## src/rtl/axis_out_pkt_fifo.sv

```systemverilog
// axis_out_pkt_fifo
// First-word-fall-through packet buffer placed between the DNN engine's
// master stream and the output DMA. It stores {tdata, tkeep, tlast, tuser}
// beats so that engine stalls and DMA backpressure do not couple. It also
// counts the bytes and packets that are actually handed to the DMA.
//
// Ports
//   aclk, aresetn     clock (rising edge) and asynchronous active-low reset
//   s_axis_*          upstream beat input (tready/tvalid/tlast/tdata/tkeep/tuser)
//   m_axis_*          downstream beat output, driven from the head entry (FWFT)
//   level             current occupancy, 0..DEPTH
//   pkt_bytes         byte total of the last completed output packet
//   pkt_count         packets completed on the output since reset (wraps)
//   pkt_done          one-cycle pulse when pkt_bytes/pkt_count have just updated
module axis_out_pkt_fifo #(
  parameter int DATA_WIDTH = 128,
  parameter int KEEP_WIDTH = DATA_WIDTH / 8,
  parameter int USER_WIDTH = 8,
  parameter int DEPTH      = 16,
  parameter int CNT_BITS   = 32
) (
  input  logic                    aclk,
  input  logic                    aresetn,
  output logic                    s_axis_tready,
  input  logic                    s_axis_tvalid,
  input  logic                    s_axis_tlast,
  input  logic [DATA_WIDTH-1:0]   s_axis_tdata,
  input  logic [KEEP_WIDTH-1:0]   s_axis_tkeep,
  input  logic [USER_WIDTH-1:0]   s_axis_tuser,
  input  logic                    m_axis_tready,
  output logic                    m_axis_tvalid,
  output logic                    m_axis_tlast,
  output logic [DATA_WIDTH-1:0]   m_axis_tdata,
  output logic [KEEP_WIDTH-1:0]   m_axis_tkeep,
  output logic [USER_WIDTH-1:0]   m_axis_tuser,
  output logic [$clog2(DEPTH):0]  level,
  output logic [CNT_BITS-1:0]     pkt_bytes,
  output logic [CNT_BITS-1:0]     pkt_count,
  output logic                    pkt_done
);

  localparam int PTR_W   = $clog2(DEPTH);
  localparam int LVL_W   = PTR_W + 1;
  localparam int ENTRY_W = DATA_WIDTH + KEEP_WIDTH + 1 + USER_WIDTH;
  localparam logic [LVL_W-1:0] FULL_LVL = LVL_W'(DEPTH);

  // Number of set bits in a keep vector, zero-extended to the counter width.
  function automatic logic [CNT_BITS-1:0] keep_popcount(input logic [KEEP_WIDTH-1:0] keep);
    logic [CNT_BITS-1:0] cnt;
    cnt = {CNT_BITS{1'b0}};
    for (int i = 0; i < KEEP_WIDTH; i++) begin
      cnt = cnt + {{(CNT_BITS-1){1'b0}}, keep[i]};
    end
    return cnt;
  endfunction

  logic [ENTRY_W-1:0]  mem_q [DEPTH];
  logic [PTR_W-1:0]    wr_ptr_q, wr_ptr_d;
  logic [PTR_W-1:0]    rd_ptr_q, rd_ptr_d;
  logic [LVL_W-1:0]    level_q, level_d;
  logic                rdy_en_q;
  logic [CNT_BITS-1:0] run_sum_q, run_sum_d;
  logic [CNT_BITS-1:0] pkt_bytes_q, pkt_bytes_d;
  logic [CNT_BITS-1:0] pkt_count_q, pkt_count_d;
  logic                pkt_done_q, pkt_done_d;

  logic                push;
  logic                pop;
  logic                full;
  logic [CNT_BITS-1:0] beat_bytes;

  // Ready depends only on flops, so there is no m_axis_tready -> s_axis_tready path;
  // a full buffer refuses input even in a cycle where it is also popping.
  assign full          = (level_q == FULL_LVL);
  assign s_axis_tready = rdy_en_q & ~full;
  assign m_axis_tvalid = (level_q != {LVL_W{1'b0}});
  assign push          = s_axis_tvalid & s_axis_tready;
  assign pop           = m_axis_tvalid & m_axis_tready;

  assign {m_axis_tdata, m_axis_tkeep, m_axis_tlast, m_axis_tuser} = mem_q[rd_ptr_q];
  assign beat_bytes    = keep_popcount(m_axis_tkeep);

  assign level     = level_q;
  assign pkt_bytes = pkt_bytes_q;
  assign pkt_count = pkt_count_q;
  assign pkt_done  = pkt_done_q;

  // Storage write; the array is deliberately not reset.
  always_ff @(posedge aclk) begin
    if (push) begin
      mem_q[wr_ptr_q] <= {s_axis_tdata, s_axis_tkeep, s_axis_tlast, s_axis_tuser};
    end
  end

  // Next-state for pointers, occupancy and packet accounting.
  always_comb begin
    wr_ptr_d    = wr_ptr_q;
    rd_ptr_d    = rd_ptr_q;
    level_d     = level_q;
    run_sum_d   = run_sum_q;
    pkt_bytes_d = pkt_bytes_q;
    pkt_count_d = pkt_count_q;
    pkt_done_d  = 1'b0;

    if (push) begin
      wr_ptr_d = wr_ptr_q + PTR_W'(1);
    end else begin
      wr_ptr_d = wr_ptr_q;
    end

    if (pop) begin
      rd_ptr_d = rd_ptr_q + PTR_W'(1);
    end else begin
      rd_ptr_d = rd_ptr_q;
    end

    case ({push, pop})
      2'b10:   level_d = level_q + LVL_W'(1);
      2'b01:   level_d = level_q - LVL_W'(1);
      default: level_d = level_q;
    endcase

    // Bytes are counted only when a beat actually leaves towards the DMA.
    if (pop) begin
      if (m_axis_tlast) begin
        pkt_bytes_d = run_sum_q + beat_bytes;
        run_sum_d   = {CNT_BITS{1'b0}};
        pkt_count_d = pkt_count_q + CNT_BITS'(1);
        pkt_done_d  = 1'b1;
      end else begin
        run_sum_d   = run_sum_q + beat_bytes;
      end
    end else begin
      pkt_done_d = 1'b0;
    end
  end

  // State registers; reset discards buffered beats and any partial packet sum.
  always_ff @(posedge aclk or negedge aresetn) begin
    if (!aresetn) begin
      rdy_en_q    <= 1'b0;
      wr_ptr_q    <= {PTR_W{1'b0}};
      rd_ptr_q    <= {PTR_W{1'b0}};
      level_q     <= {LVL_W{1'b0}};
      run_sum_q   <= {CNT_BITS{1'b0}};
      pkt_bytes_q <= {CNT_BITS{1'b0}};
      pkt_count_q <= {CNT_BITS{1'b0}};
      pkt_done_q  <= 1'b0;
    end else begin
      rdy_en_q    <= 1'b1;
      wr_ptr_q    <= wr_ptr_d;
      rd_ptr_q    <= rd_ptr_d;
      level_q     <= level_d;
      run_sum_q   <= run_sum_d;
      pkt_bytes_q <= pkt_bytes_d;
      pkt_count_q <= pkt_count_d;
      pkt_done_q  <= pkt_done_d;
    end
  end

endmodule
```

## config.mk

```make
export PLATFORM = asap7
export DESIGN_NAME = axis_out_pkt_fifo
export DESIGN_NICKNAME = d
export VERILOG_FILES = /design/src/rtl/axis_out_pkt_fifo.sv
export SDC_FILE = /design/constraint.sdc
export NUM_CORES = 2
export LEC_CHECK = 0
export BUFFER_PORTS_ARGS = -buffer_cell BUFx2_ASAP7_75t_R
export CORE_MARGIN = 2
export CORE_UTILIZATION = 29
export CORNER = TC
export CTS_CLUSTER_SIZE = 24
export DETAILED_ROUTE_END_ITERATION = 12
export PLACE_DENSITY = 0.56
export SYNTH_ARGS = -nofsm -noshare
export SYNTH_HDL_FRONTEND = slang
export SYNTH_SLANG_ARGS = --single-unit
```

## constraint.sdc

```tcl
# times in ps, capacitances in fF
create_clock -name aclk -period 935 [get_ports aclk]
set_input_delay 46.75 -clock aclk [delete_from_list [all_inputs] [get_ports aclk]]
set_output_delay 46.75 -clock aclk [all_outputs]
set_load 2 [all_outputs]
```

==> results.txt <==
later-pin clock latency in the skew report = 139 ps
clock buffer depth = 4
area share of the largest cell type after synthesis = 0.413
delay of the slowest critical-path stage = 75 ps
n_diodes = 0
Pwr per Cell Area = 10700 nW/um2
Die X = 81.2 um
unrepaired setup endpoints after global routing = true
Max transition margin = -0.240
Ys Warns = 1
Initial Util = 0.291
die area = 6600 um2
count of buffers from port buffering = 381
Primary FF master, synth = DFFHQNx1
synth unique cells = 42
Seq/Total Area, Yosys = 0.437
Hold Path Depth = 6
CTS Root Cell = BUFx16f
HPWL after detailed placement = 25.3 mm
TritonRoute pass-1 iters = 4
CP Capture Point = pkt_bytes[29]
critical path's most frequent cell = FAx1
antenna viol nets, final = 0
Slew Viols, Final = 79
Residual DRC = 0
LEAKAGE = 1510 nW
CTS tree = built
Reg2Reg Launch Point = rd_ptr_q[1]
GP Congestion = 0.542
max_cap viols = 0
Post-Synthesis Cells = 13700
slew of the pin with the lowest slew margin = 397 ps
Avg Inst Size Synth = 0.126 um2
Peak VDD IR = 15400 uV
Fin Setup TNS = 0 ps
R2R Setup Slk = 18 ps
cell total after placement = 14200
Final WS setup = 17.9 ps
I/O pins = 382
Area Overhead vs Synth = 8.76%
element type at the critical path start = register
Worst R2R End = pkt_bytes[29]
Worst-path clk slew = 19 ps
Die H = 81.2 um
most common cell in the synthesized netlist = AO21x1
Hold WC Path Type = in -> reg
CORE AREA = 5930 um2
# H-tree levels = 4
pre-CTS WS = -38.2 ps
first-pass GRT wire length = 63.7 mm
path length in cells of the critical path = 21
vias post-DR = 119000
vias in the first global route = 101000
Routed WL per cell = 2.88 um
CP arrival = 1043 ps
CP max FO = 33
Via density = 7.70
clk sink count = 2559
FP Rows = 285
Final period util = 0.981
largest area contributor in the netlist = DFFHQNx1
Final Net Count = 14500
Final Hold Vio Count = 0
total wire length = 44.4 mm
ys async rst share = 0.0434
number of setup violations in the final report = 0
CP required = 1061 ps
failing checks = max-slew violations
total CTS buffers = 158
Global Route Usage Sum = 0.0770
final non-filler cell total = 15400
post-layout min period = 917 ps
WS Path Type = reg -> reg
slowest CP cell = FAx1
Critical Path Sink Type = register
initial drt markers = 2615
commonest cells in the netlist = AO21x1, NOR2x1, DFFHQNx1
crit path from = rd_ptr_q[1]
largest net degree at the start of global routing = 168
Final Skew = 16.3 ps
CP cell instances = BUFx10 -> CKINVDCx11 -> BUFx3 -> OA21x2 -> OAI21x1 -> AND3x1 -> AO21x1 -> FAx1 -> FAx1 -> FAx1 -> INVx1 -> FAx1 -> FAx1 -> BUFx3 -> FAx1 -> MAJx2 -> OA31x2 -> OA31x2 -> OR3x1 -> OR4x1 -> OA211x2
post-synthesis register bit count = 2559
CP delay by family, top = adder cells
fraction of layout cells with a size suffix above 1 = 0.240
depth of the most critical reg-to-reg path = 21
top post-synthesis cells by area = DFFHQNx1, AO21x1, NOR2x1
WP buf/inv = 5
status = finished, violations left
fmax = 1090 MHz
synthesized cell area = 1730 um2
global route total overflow = 0
[tightest hold or removal path: stages]
cell	delay, ps
BUFx2	15
BUFx2	17
BUFx2	18
BUFx2	17
BUFx2	32
AO21x1	30
[routing by layer]
| layer | track usage | up-vias | wire length, um |
|---|---|---|---|
| M1 | - | 46200 | - |
| M2 | 0.199 | 67100 | 20100 |
| M3 | 0.151 | 4914 | 20300 |
| M4 | 0.0155 | 479 | 3300 |
| M5 | 0.00801 | 2 | 656 |
| M6 | 0 | 0 | 0 |
| M7 | 0 | - | 0 |
[flip-flops by register name, summed over array words and instances, names as in the netlist, 4 cells and up]
register and count:
level 5, mem_q 2448, pkt_bytes 32, pkt_count 32, rd_ptr_q 4, run_sum_q 32
wr_ptr_q 4
[per-stage QoR]
step	hold WS (ps)	total power [mW]	utilization	cell area, um2
2_1_floorplan	25.6	15.3	-	1730
3_3_place_gp	57.5	16.8	0.290	1720
3_5_place_dp	58.7	16.8	0.290	1720
4_1_cts	0.0454	20.2	0.316	1880
5_1_grt	19.1	20.9	0.317	1880
6_report	27.8	20.2	0.317	1880
[cells by family (layout without fill, tap and decap cells)]
kind of cell | Yosys count | count (layout) | share of synthesized area
AO/OA/AOI/OAI | 4547 | 4547 | 0.254
XOR/XNOR | 52 | 52 | 0.00482
adder cells (fa/ha/maj) | 18 | 18 | 0.00196
buffers and inverters | 2213 | 2787 | 0.0817
flip-flops | 2559 | 2559 | 0.437
other | 1 | 112 | 0.0000253
AND/OR/NAND/NOR | 4347 | 4347 | 0.221
[cell usage in the layout, fill, tap and decap left out, types with 8 or more instances in the layout]
master       Yosys  final
AO21x1        3092   3092
NAND2x1        870    869
BUFx10           0     56
OA211x2        859    859
BUFx4f          13     29
OR3x1          284    284
OR2x2          111    110
DFFASRHQNx1    111    111
AND2x2         330    330
OAI22x1          8      8
TIEHIx1          1    112
INVx3            0     14
BUFx2         1075   1274
DFFHQNx1      2448   2448
XNOR2x2         48     48
INVx1          972    968
OR4x1           28     28
OR5x1           11     11
BUFx24           0    154
OAI21x1        220    220
BUFx16f          0     20
AOI21x1         67     67
FAx1            14     14
AND3x1         212    212
BUFx3          116    169
NOR2x1        2477   2475
AND4x1          13     13
BUFx6f           5     61
OA21x2         265    265
[what timing repair did]
action,CTS,global route
gates cloned,4,4
setup buffers,5,13
hold endpoints to repair,2555,0
hold buffers,873,0
setup endpoints to repair,53,49
pin swaps,12,16
[power by group]
group | switching, mW | internal, mW
Sequential | 1.18 | 6.15
Combinational | 4.43 | 5.18
Clock | 1.27 | 1.98
[final cells by class]
cell class	instances	area [um2]
well taps	1000	29.2
repair buffers	1528	125
flip-flops and latches	2559	756
multi-input cells	8964	832
clock buffers	247	82.3
inverters	974	43.4
fillers	27100	4050
clock inverters	38	7.77
tie cells	112	4.90
[worst min path at each step]
| stage | from | endpoint | slack [ps] |
|---|---|---|---|
| final | s_axis_tdata[92] | mem_q[13][117] | 28 |
| after global routing | s_axis_tdata[91] | mem_q[7][116] | 19 |
| after CTS | s_axis_tdata[85] | mem_q[6][110] | 0.05 |
| after detailed placement | pkt_bytes[23] | pkt_bytes[23] | 59 |
| after global placement | pkt_bytes[26] | pkt_bytes[26] | 57 |
| after floorplan | aresetn | level[0] | 26 |
No activity file was read; power rests on OpenSTA's default activity.
